### config.mk
export PLATFORM = ihp-sg13g2
export DESIGN_NAME = vedic_seq_divider
export DESIGN_NICKNAME = d
export VERILOG_FILES = /design/src/rtl/arith_pkg.sv /design/src/rtl/cla.sv /design/src/rtl/vedic_seq_divider.sv
export SDC_FILE = /design/constraint.sdc
export NUM_CORES = 1
export LEC_CHECK = 0
export ABC_CLOCK_PERIOD_IN_PS = 3900
export BUFFER_PORTS_ARGS = -buffer_cell sg13g2_buf_2
export CAP_MARGIN = 20
export CORE_UTILIZATION = 25
export CTS_CLUSTER_SIZE = 4
export DETAILED_ROUTE_END_ITERATION = 10
export PLACE_DENSITY_LB_ADDON = 0.3
export SLEW_MARGIN = 10
export SYNTH_ARGS = -nofsm -noshare
export SYNTH_HDL_FRONTEND = slang
export SYNTH_SLANG_ARGS = --single-unit
### constraint.sdc
create_clock -name clk -period 3.9 [get_ports clk]
set_input_delay 0.39 -clock clk [delete_from_list [all_inputs] [get_ports clk]]
set_output_delay 0.39 -clock clk [all_outputs]
set_load 0.03 [all_outputs]
### src/rtl/arith_pkg.sv
// Shared arithmetic datapath types and helpers.
// Used by the sequential divider and its trial-subtract adder.
package arith_pkg;

    typedef enum logic [1:0] {
        DIV_IDLE,
        DIV_CALC,
        DIV_DONE
    } div_state_t;

    // Iteration counter width; never narrower than one bit.
    function automatic int cnt_w(input int w);
        return (w <= 2) ? 1 : $clog2(w);
    endfunction

endpackage

### src/rtl/cla.sv
// Carry-lookahead adder: sum = a + b + cin, with carry out.
// Generate/propagate terms feed a lookahead carry chain.
module cla #(
    parameter int WIDTH = 8
) (
    input  logic [WIDTH-1:0] a,
    input  logic [WIDTH-1:0] b,
    input  logic             cin,
    output logic [WIDTH-1:0] sum,
    output logic             cout
);

    logic [WIDTH-1:0] w_g;
    logic [WIDTH-1:0] w_p;
    logic [WIDTH:0]   w_c;

    assign w_g = a & b;
    assign w_p = a ^ b;

    always_comb begin
        w_c    = '0;
        w_c[0] = cin;
        for (int i = 0; i < WIDTH; i++) begin
            w_c[i+1] = w_g[i] | (w_p[i] & w_c[i]);
        end
    end

    assign sum  = w_p ^ w_c[WIDTH-1:0];
    assign cout = w_c[WIDTH];

endmodule

### src/rtl/vedic_seq_divider.sv
// Sequential unsigned restoring divider, one quotient bit per clock.
// Operands and results move over valid/ready handshakes.
module vedic_seq_divider
    import arith_pkg::*;
#(
    parameter int WIDTH = 8
) (
    input  logic             clk,
    input  logic             rst,
    input  logic             in_valid,
    output logic             in_ready,
    input  logic [WIDTH-1:0] dividend,
    input  logic [WIDTH-1:0] divisor,
    output logic             out_valid,
    input  logic             out_ready,
    output logic [WIDTH-1:0] quotient,
    output logic [WIDTH-1:0] remainder,
    output logic             div_by_zero,
    output logic             busy
);

    localparam int CNT_W = cnt_w(WIDTH);

    div_state_t r_state;
    div_state_t w_state_nxt;

    logic [WIDTH-1:0] r_q;
    logic [WIDTH-1:0] r_d;
    logic [WIDTH:0]   r_r;
    logic [CNT_W-1:0] r_cnt;
    logic [WIDTH-1:0] r_quot;
    logic [WIDTH-1:0] r_rem;
    logic             r_dbz;

    logic [WIDTH:0]   w_shift;
    logic [WIDTH:0]   w_t;
    logic             w_cout;
    logic             w_borrow;
    logic [WIDTH-1:0] w_q_nxt;
    logic [WIDTH:0]   w_r_nxt;
    logic             w_accept;
    logic             w_last;

    // Trial subtract: shifted remainder + ~{0,D} + 1.
    assign w_shift = {r_r[WIDTH-1:0], r_q[WIDTH-1]};

    cla #(
        .WIDTH(WIDTH + 1)
    ) u_cla (
        .a   (w_shift),
        .b   (~{1'b0, r_d}),
        .cin (1'b1),
        .sum (w_t),
        .cout(w_cout)
    );

    assign w_borrow = ~w_cout;
    assign w_q_nxt  = {r_q[WIDTH-2:0], ~w_borrow};
    assign w_r_nxt  = w_borrow ? w_shift : w_t;

    assign w_accept = in_valid && (r_state == DIV_IDLE);
    assign w_last   = (r_state == DIV_CALC) && (r_cnt == '0);

    always_ff @(posedge clk or posedge rst) begin
        if (rst) begin
            r_state <= DIV_IDLE;
        end else begin
            r_state <= w_state_nxt;
        end
    end

    always_comb begin
        w_state_nxt = r_state;
        unique case (r_state)
            DIV_IDLE: begin
                if (in_valid) begin
                    w_state_nxt = (divisor == '0) ? DIV_DONE : DIV_CALC;
                end
            end
            DIV_CALC: begin
                if (r_cnt == '0) begin
                    w_state_nxt = DIV_DONE;
                end
            end
            DIV_DONE: begin
                if (out_ready) begin
                    w_state_nxt = DIV_IDLE;
                end
            end
            default: w_state_nxt = DIV_IDLE;
        endcase
    end

    always_ff @(posedge clk or posedge rst) begin
        if (rst) begin
            r_q    <= '0;
            r_d    <= '0;
            r_r    <= '0;
            r_cnt  <= '0;
            r_quot <= '0;
            r_rem  <= '0;
            r_dbz  <= 1'b0;
        end else if (w_accept) begin
            if (divisor == '0) begin
                r_quot <= '1;
                r_rem  <= dividend;
                r_dbz  <= 1'b1;
            end else begin
                r_q   <= dividend;
                r_d   <= divisor;
                r_r   <= '0;
                r_cnt <= CNT_W'(WIDTH - 1);
                r_dbz <= 1'b0;
            end
        end else if (r_state == DIV_CALC) begin
            r_q   <= w_q_nxt;
            r_r   <= w_r_nxt;
            r_cnt <= r_cnt - 1'b1;
            // Results only move on the final iteration so DONE holds them.
            if (w_last) begin
                r_quot <= w_q_nxt;
                r_rem  <= w_r_nxt[WIDTH-1:0];
            end
        end
    end

    assign in_ready    = (r_state == DIV_IDLE);
    assign out_valid   = (r_state == DIV_DONE);
    assign busy        = (r_state == DIV_CALC);
    assign quotient    = r_quot;
    assign remainder   = r_rem;
    assign div_by_zero = r_dbz;

endmodule

==> results of run 1 <==
## sequential cells by signal, summed over array words and instances (netlist names)
| name | cells |
|---|---|
| quotient | 8 |
| r_d | 8 |
| r_q | 8 |
| r_r | 8 |
| remainder | 8 |
| r_cnt | 3 |
| r_state | 2 |
| div_by_zero | 1 |
## routing by layer
layer / up-vias / wire [µm] / GRT usage
Metal1: 1126 / - / -
Metal2: 988 / 5091 / 0.1181
Metal3: 34 / 3903 / 0.06712
Metal4: 0 / 132 / 0
Metal5: - / 0 / 0
## power groups by stage
| stage | Combinational (µW) | Clock (µW) | Sequential, µW |
|---|---|---|---|
| after CTS | 932 | 207 | 1050 |
| after global routing | 1040 | 226 | 1070 |
| after floorplan | 657 | 0 | 1090 |
| after global placement | 919 | 0 | 1060 |
| final | 927 | 201 | 1050 |
| after detailed placement | 925 | 0 | 1060 |
## worst paths after layout
kind	startpoint	endpoint	cells after the start
hold / removal	quotient[0]$_DFFE_PP0P_	quotient[0]$_DFFE_PP0P_	2
setup / recovery	r_q[7]$_DFFE_PP0P_	remainder[5]$_DFFE_PP0P_	8
hold reg to reg	quotient[0]$_DFFE_PP0P_	quotient[0]$_DFFE_PP0P_	2
setup reg to reg	r_q[7]$_DFFE_PP0P_	remainder[5]$_DFFE_PP0P_	8
max in group asynchronous	rst	r_d[2]$_DFFE_PP0P_	5
min in group asynchronous	rst	r_q[4]$_DFFE_PP0P_	2
## area by class of cell
| cell class | instances | area [µm²] | share of cell area |
|---|---|---|---|
| Clock buffer | 9 | 130.6 | 0.02584 |
| Clock inverter | 2 | 10.89 | 0.002154 |
| Inverter | 29 | 157.9 | 0.03123 |
| Multi-Input combinational cell | 194 | 2003 | 0.3963 |
| Sequential cell | 46 | 2253 | 0.4458 |
| Timing Repair Buffer | 59 | 499.0 | 0.09871 |
## stage by stage
stage / hold WS [ns] / area, µm² / cells / power, µW / setup WS [ns]
finish: 0.2882 / 5055 / 339 / 2178 / 1.861
floorplan: 0.2725 / 4518 / 281 / 1746 / 2.237
global route: 0.3134 / 5055 / 339 / 2334 / 1.645
global placement: 0.2739 / 4913 / 328 / 1980 / 1.925
CTS: 0.2919 / 5055 / 339 / 2191 / 1.881
detailed placement: 0.2775 / 4913 / 328 / 1987 / 1.898
## cells in the mapped netlist (9+ instances only)
master,n,area (µm²)
dfrbpq_1,46,2253
nand2b_1,14,127.0
and2_1,11,99.79
o21ai_1,31,281.2
a22oi_1,10,108.5
inv_1,29,157.9
nand2_1,23,166.9
buf_1,11,79.83
nor3_1,11,99.79
a21oi_1,15,136.1
xnor2_1,9,130.6
mux2_1,10,181.4
## critical path, stage by stage, from the launching register on
cell and delay [ns]:
dfrbpq_1 0.22, nand2b_2 0.14, a21o_1 0.16, a221oi_1 0.33, o21ai_1 0.18, a221oi_1 0.38, or2_1 0.26, or3_1 0.13
nand4_1 0.09
## kinds of logic (layout without fill, tap and decap cells)
group,after synthesis,in the layout,synth area share
simple gates,104,104,0.2121
compound gates,70,70,0.1590
buf+inv,41,99,0.05784
xor+xnor,10,10,0.03213
flops,46,46,0.4988
mux,10,10,0.04016
==> out/qor.yml, run 1 <==
comb_power_share: 0.426
max_freq_mhz: 490.4
wl_per_cell_um: 26.92
ys_warn_count: 1
switching_power_uw: 768.4
clkSinkCount: 46
syn_inst: 281
leakagePower_uw: 0.8074
final_cell_mix: "46 x dfrbpq_1, 39 x buf_2, 31 x o21ai_1, 31 x inv_1, 23 x nand2_1"
min_path_type: "reg2reg"
pwr-share-clk: 0.092
start_kind: "flip-flop"
die_h_um: 169.4
p_per_area_nw_per_um2: 430.8
rrSetupSlack_ns: 1.86
ctsResizeCount: 0
hold_violations: 0
drv_fanout: 0
crit_arrival_ns: 2.14
seqPwrFrac: 0.482
finalMaxSlewViolations: 0
rows: 35
drcViolationCount: 0
io_buffers: 39
synth_area_um2: 4518
ioPinCount: 40
ys_ff_latch: 46
crit_required_ns: 4.00
avgSynthCellArea_um2: 16.08
rsz0062_at_grt: "no"
critPathMaxFanout: 6
diodes: 0
final_common_cell: "dfrbpq_1"
clk_path_buf_depth: 2
grtUsageTotal: 0.04487
setup_viol: 0
core_area_um2: 17720
clkTransAtPathRegs_ns: 0.05
postCtsSetupBuffers: 0
synth_cell_type_count: 28
drt-initial-drc-count: 155
die_x_um: 169.4
nFillCells: 1223
skew_ns: 0.005515
cts_tree: "done"
swShare: 0.3529
cts_hold_buf: 0
syn-num-nets: 301
fin_util: 0.2853
grt_overflow: 0
vdd.ir_drop.worst_v: 0.002354
start_util: 0.2550
synth_ff_type: "dfrbpq_1"
taps: 0
nNetsFinal: 359
wl_um: 9127
cap_violations: 0
p_int_uw: 1408
grt_pass1_vias: 2111
root_buffer: "buf_4"
gp_congestion: 0.4903
status: "finished, final reports clean"
relSlewSlack: 0.8475
worst_pin_slew_ns: 0.3824
drive_above_1_share: 0.1445
cts_buffers: 9
grt_first_pass_wirelength_um: 14340
criticalPathCategory: "reg2reg"
period_share: 0.5229
clk_latency_ns: 0.23
hpwl_um: 7187
fin_tns_setup_ns: 0
vias: 2148
first_pass_iters: 4
cp-end-kind: "flip-flop"
antenna_left: 0
h-tree-depth: 3
synth_seq_area_share: 0.4988
dieArea_um2: 28710
min_period_ns: 2.039
via_per_inst: 6.336
grt_max_degree: 9
syn_to_final_growth_pct: 11.89
antenna_found_initial: 0
Power figures use the tool's default switching activity.
==> run 2, diff against run 1 <==
ABC_CLOCK_PERIOD_IN_PS = 1700   (was 3900)
clock period = 1.7 ns   (was 3.9 ns; I/O delays follow)
==> run 2 against run 1 <==
Worst setup slack lost 1.7 ns. Die area is the same. Critical path depth grew 1. Flip-flop and latch count is the same. Via count shrank 0.23%. Clock-buffer cell count is the same. Routed wire length grew 2.2%. Critical endpoint unchanged. Largest cell class unchanged.
==> out/qor.yml, run 2 (synthesis results as in run 1) <==
status: "finished, final reports clean"
cpMaxStageDelayCell: "dfrbpq_1"
dp_slack_ns: 0.04794
critical-path-max-stage-delay_ns: 0.21
wl_um: 9332
hpwl_um: 7425
drive_above_1_share: 0.1780
root_buffer: "buf_4"
syn_to_final_growth_pct: 16.35
grt_first_pass_wirelength_um: 14770
cp-end-kind: "flip-flop"
metal2_length_um: 5245
crit_required_ns: 1.80
core_area_um2: 17720
grt_pass1_vias: 2300
diodes: 0
nFillCells: 1230
nNetsFinal: 374
drcViolationCount: 0
ioPinCount: 40
metal3WireLength_um: 4010
die_h_um: 169.4
cap_violations: 0
grt_max_degree: 9
criticalPathCategory: "reg2reg"
clkTransAtPathRegs_ns: 0.05
dieArea_um2: 28710
clk_path_buf_depth: 2
leakagePower_uw: 0.7947
holdWs_ns: 0.1279
antenna_left: 0
gp_congestion: 0.5019
rows: 35
start_util: 0.2550
vias: 2143
finalMaxSlewViolations: 0
multi_input_area_um2: 2036
die_x_um: 169.4
placed_area_um2: 5048
grt_overflow: 0
vdd.ir_drop.worst_v: 0.005364
min_path_type: "in2reg"
cts_buffers: 9
setup_viol: 0
h-tree-depth: 3
start_kind: "flip-flop"
crit_chain: "nand3b_1, and2_1, a221oi_1, buf_1, nor3_1, o21ai_1, xnor2_1, or3_1, nand4_1"
p_per_area_nw_per_um2: 984.0
hold_violations: 0
final_common_cell: "dfrbpq_1"
drv_fanout: 0
period_share: 0.9302
final_cell_mix: "45 x dfrbpq_1, 44 x buf_2, 31 x o21ai_1, 31 x inv_1, 27 x buf_1"
final_area_um2: 5256
seq_area_um2: 2255
skew_ns: 0.005904
critPathMaxFanout: 5
fin_tns_setup_ns: 0
taps: 0
clk_latency_ns: 0.23
cp_top_family: "simple AND/OR/NAND/NOR gates"
min_period_ns: 1.581
relSlewSlack: 0.8652
first_pass_iters: 4
fin_ws_ns: 0.1186
wl_metal4_um: 76
max_freq_mhz: 632.4
via_per_inst: 6.054
crit_arrival_ns: 1.68
fin_util: 0.2967
antenna_found_initial: 0
wl_per_cell_um: 26.36
clkSinkCount: 46
grtUsageTotal: 0.04615
cts_tree: "done"
worst_pin_slew_ns: 0.3381
drt-initial-drc-count: 90
io_buffers: 39
cp_num_buf_inv: 1
run 2: changes by cell type in the layout (fill, tap and decap cells not counted), moves of 2 or more:
cell / previous run / this run
buf_1: 20 / 27
buf_2: 39 / 44
buf_8: 0 / 3
nor4_1: 4 / 2
nor4_2: 0 / 2
run 2: worst paths after layout:
path                                              start                  endpoint  slack, ns  cells past startpoint
max in group asynchronous                           rst  remainder[3]$_DFFE_PP0P_       1.00                      4
worst min register to register  quotient[2]$_DFFE_PP0P_   quotient[2]$_DFFE_PP0P_       0.29                      2
worst max register to register       r_q[7]$_DFFE_PP0P_  remainder[5]$_DFFE_PP0P_       0.12                      9
worst max-delay path                 r_q[7]$_DFFE_PP0P_  remainder[5]$_DFFE_PP0P_       0.12                      9
min in group asynchronous                           rst   quotient[4]$_DFFE_PP0P_       0.26                      2
worst min-delay path                         divisor[7]        r_d[7]$_DFFE_PP0P_       0.13                      2
run 2: routing by layer:
metal   share of wire  track usage  up-vias
Metal4         0.0081            0        0
Metal3           0.43      0.07139       16
Metal1              -            -     1159
Metal5              0            0        -
Metal2           0.56       0.1185      968
run 2: repair_timing:
item                                    CTS  global route
resized for setup                         0             7
hold buffers                              0             0
endpoints found under the hold margin     0             0
endpoints found under the setup margin    0            13
setup buffers                             0             4
run 2: final cells by class:
cell class / instances / share of cell area
Multi-Input combinational cell: 194 / 0.3873
Inverter: 29 / 0.03003
Clock inverter: 2 / 0.002071
Clock buffer: 9 / 0.02485
Timing Repair Buffer: 74 / 0.1267
Sequential cell: 46 / 0.4291
run 2: per-stage QoR:
stage | cells | total power [µW]
global placement | 339 | 4664
finish | 354 | 5172
floorplan | 281 | 4006
CTS | 350 | 5140
global route | 354 | 5535
detailed placement | 339 | 4687
run 2: where the power goes:
group          switching [µW]  internal, µW
clock network             245           198
logic                    1280          1040
registers                 265          2150
==> run 3, diff against run 2 <==
==> constraint.sdc (replaced) <==
create_clock -name clk -period 1.7 [get_ports clk]
set_input_delay 0.085 -clock clk [delete_from_list [all_inputs] [get_ports clk]]
set_output_delay 0.085 -clock clk [all_outputs]
set_load 0.03 [all_outputs]
==> run 3 against run 2 <==
Clock-buffer cell count did not move. Critical path depth did not move. Routed wire length rose by 0.24%. Non-clock buffer count rose by 4. Power fell by 1.1%. Hold slack got worse by 0.083 ns. Global-route usage barely moved. Combinational power fell by 3%.
==> out/qor.yml, run 3 (synthesis results as in run 1) <==
status: "finished, final reports clean"
gp_congestion: 0.4904
grt_first_pass_wirelength_um: 14800
leakagePower_uw: 0.7947
dieArea_um2: 28710
drv_fanout: 0
period_share: 0.9163
clkTransAtPathRegs_ns: 0.05
min_period_ns: 1.558
min_path_type: "in2reg"
syn_to_final_growth_pct: 15.70
crit_arrival_ns: 1.64
start_kind: "flip-flop"
rsz0062_at_grt: "yes"
grt_max_degree: 9
path_common_cell: "a221oi_1"
cpMaxStageDelayCell: "dfrbpq_1"
die_h_um: 169.4
diodes: 0
rr_worst_depth: 9
dp.cells: 336
io_buffers: 39
final_common_cell: "buf_2"
critPathLaunch: "r_r[4]$_DFFE_PP0P_"
holdWs_ns: 0.04525
nNetsFinal: 378
clkSinkCount: 46
criticalPathCategory: "reg2reg"
worst_pin_slew_ns: 0.3406
vias: 2174
hp-start: "divisor[4]"
start_util: 0.2550
grt_overflow: 0
fin_cells: 358
switching_power_uw: 1768
cts_hold_buf: 0
antenna_found_initial: 0
crit_required_ns: 1.79
finalMaxSlewViolations: 0
p_per_area_nw_per_um2: 978.5
taps: 0
hpwl_um: 7403
critical-path-max-stage-delay_ns: 0.22
seqPwrFrac: 0.473
root_buffer: "buf_4"
first_pass_iters: 5
grt_pass1_vias: 2262
cap_violations: 0
nFillCells: 1231
vdd.ir_drop.worst_v: 0.005708
ioPinCount: 40
comb_power_share: 0.440
rr_startpoint: "r_r[4]$_DFFE_PP0P_"
fin_tns_setup_ns: 0
critPathMaxFanout: 5
relSlewSlack: 0.8642
clk_path_buf_depth: 2
max_freq_mhz: 642.0
wl_per_cell_um: 26.13
swShare: 0.3457
drt-initial-drc-count: 81
die_x_um: 169.4
antenna_left: 0
rows: 35
p_int_uw: 3346
setup_viol: 0
final_cell_mix: "43 x buf_2, 41 x dfrbpq_1, 34 x buf_1, 31 x o21ai_1, 31 x inv_1"
h-tree-depth: 3
drcViolationCount: 0
cts_buffers: 9
hold_violations: 0
cts_tree: "done"
crit_chain: "nand2b_2, nand3_1, nor4_1, or3_1, a221oi_1, buf_2, or4_1, xnor2_1, a221oi_1"
drive_above_1_share: 0.1704
fin_util: 0.2950
skew_ns: 0.005660
hold_path_depth: 2
wl_um: 9354
grtUsageTotal: 0.04605
pwr-share-clk: 0.086
via_per_inst: 6.073
cp-end-kind: "flip-flop"
clk_latency_ns: 0.23
core_area_um2: 17720
run 3: cell types whose count changed in the layout (fill, tap and decap cells not counted), sizes merged:
cell	change
buf	+4
run 3: layer usage:
layer   wire [µm]  GRT usage  up-vias
Metal5          2          0        -
Metal2       5271     0.1197      991
Metal4        120          0        2
Metal3       3960    0.07005       19
Metal1          -          -     1162
run 3: per-stage QoR:
step | setup WS (ns) | cell area [µm²] | power, µW
2_1_floorplan | 0.03687 | 4518 | 4006
3_3_place_gp | 0.07943 | 4982 | 4572
3_5_place_dp | 0.02815 | 4982 | 4609
4_1_cts | 0.03097 | 5124 | 5057
5_1_grt | -0.002812 | 5227 | 5502
6_report | 0.1423 | 5227 | 5115
run 3: final timing paths:
kind / to / slack, ns
worst max-delay path: remainder[3]$_DFFE_PP0P_ / 0.14
worst min-delay path: r_d[4]$_DFFE_PP0P_ / 0.05
worst max register to register: remainder[3]$_DFFE_PP0P_ / 0.14
worst min register to register: quotient[3]$_DFFE_PP0P_ / 0.29
max in group asynchronous: r_d[2]$_DFFE_PP0P_ / 0.99
min in group asynchronous: remainder[5]$_DFFE_PP0P_ / 0.24
run 3: layout make-up:
cell class | count | area, µm² | share of cell area
Multi-Input combinational cell | 194 | 2014 | 0.3853
Timing Repair Buffer | 78 | 651.4 | 0.1246
Sequential cell | 46 | 2263 | 0.4328
Clock inverter | 2 | 10.89 | 0.002083
Clock buffer | 9 | 130.6 | 0.02499
Inverter | 29 | 157.9 | 0.03020
run 3: what timing repair did:
item,4_1_cts,5_1_grt
resized for setup,0,8
setup buffers,0,11
setup endpoints to repair,0,12
run 3: worst max-delay path: cells and delay by family, from the launching register on:
family / cells / cell delay (ns)
xor gates and xnor gates: 1 / 0.14
buffers and inverters: 1 / 0.12
AOI/OAI and AO/OA: 2 / 0.20
and+or+nand+nor: 5 / 0.72
DFF: 1 / 0.22
run 3: power groups by stage:
| stage | clock (µW) | combinational [µW] | sequential, µW |
|---|---|---|---|
| after floorplan | 0 | 1510 | 2500 |
| after global placement | 0 | 2140 | 2430 |
| after detailed placement | 0 | 2170 | 2440 |
| after CTS | 458 | 2180 | 2420 |
| after global routing | 506 | 2520 | 2470 |
| final | 442 | 2250 | 2420 |
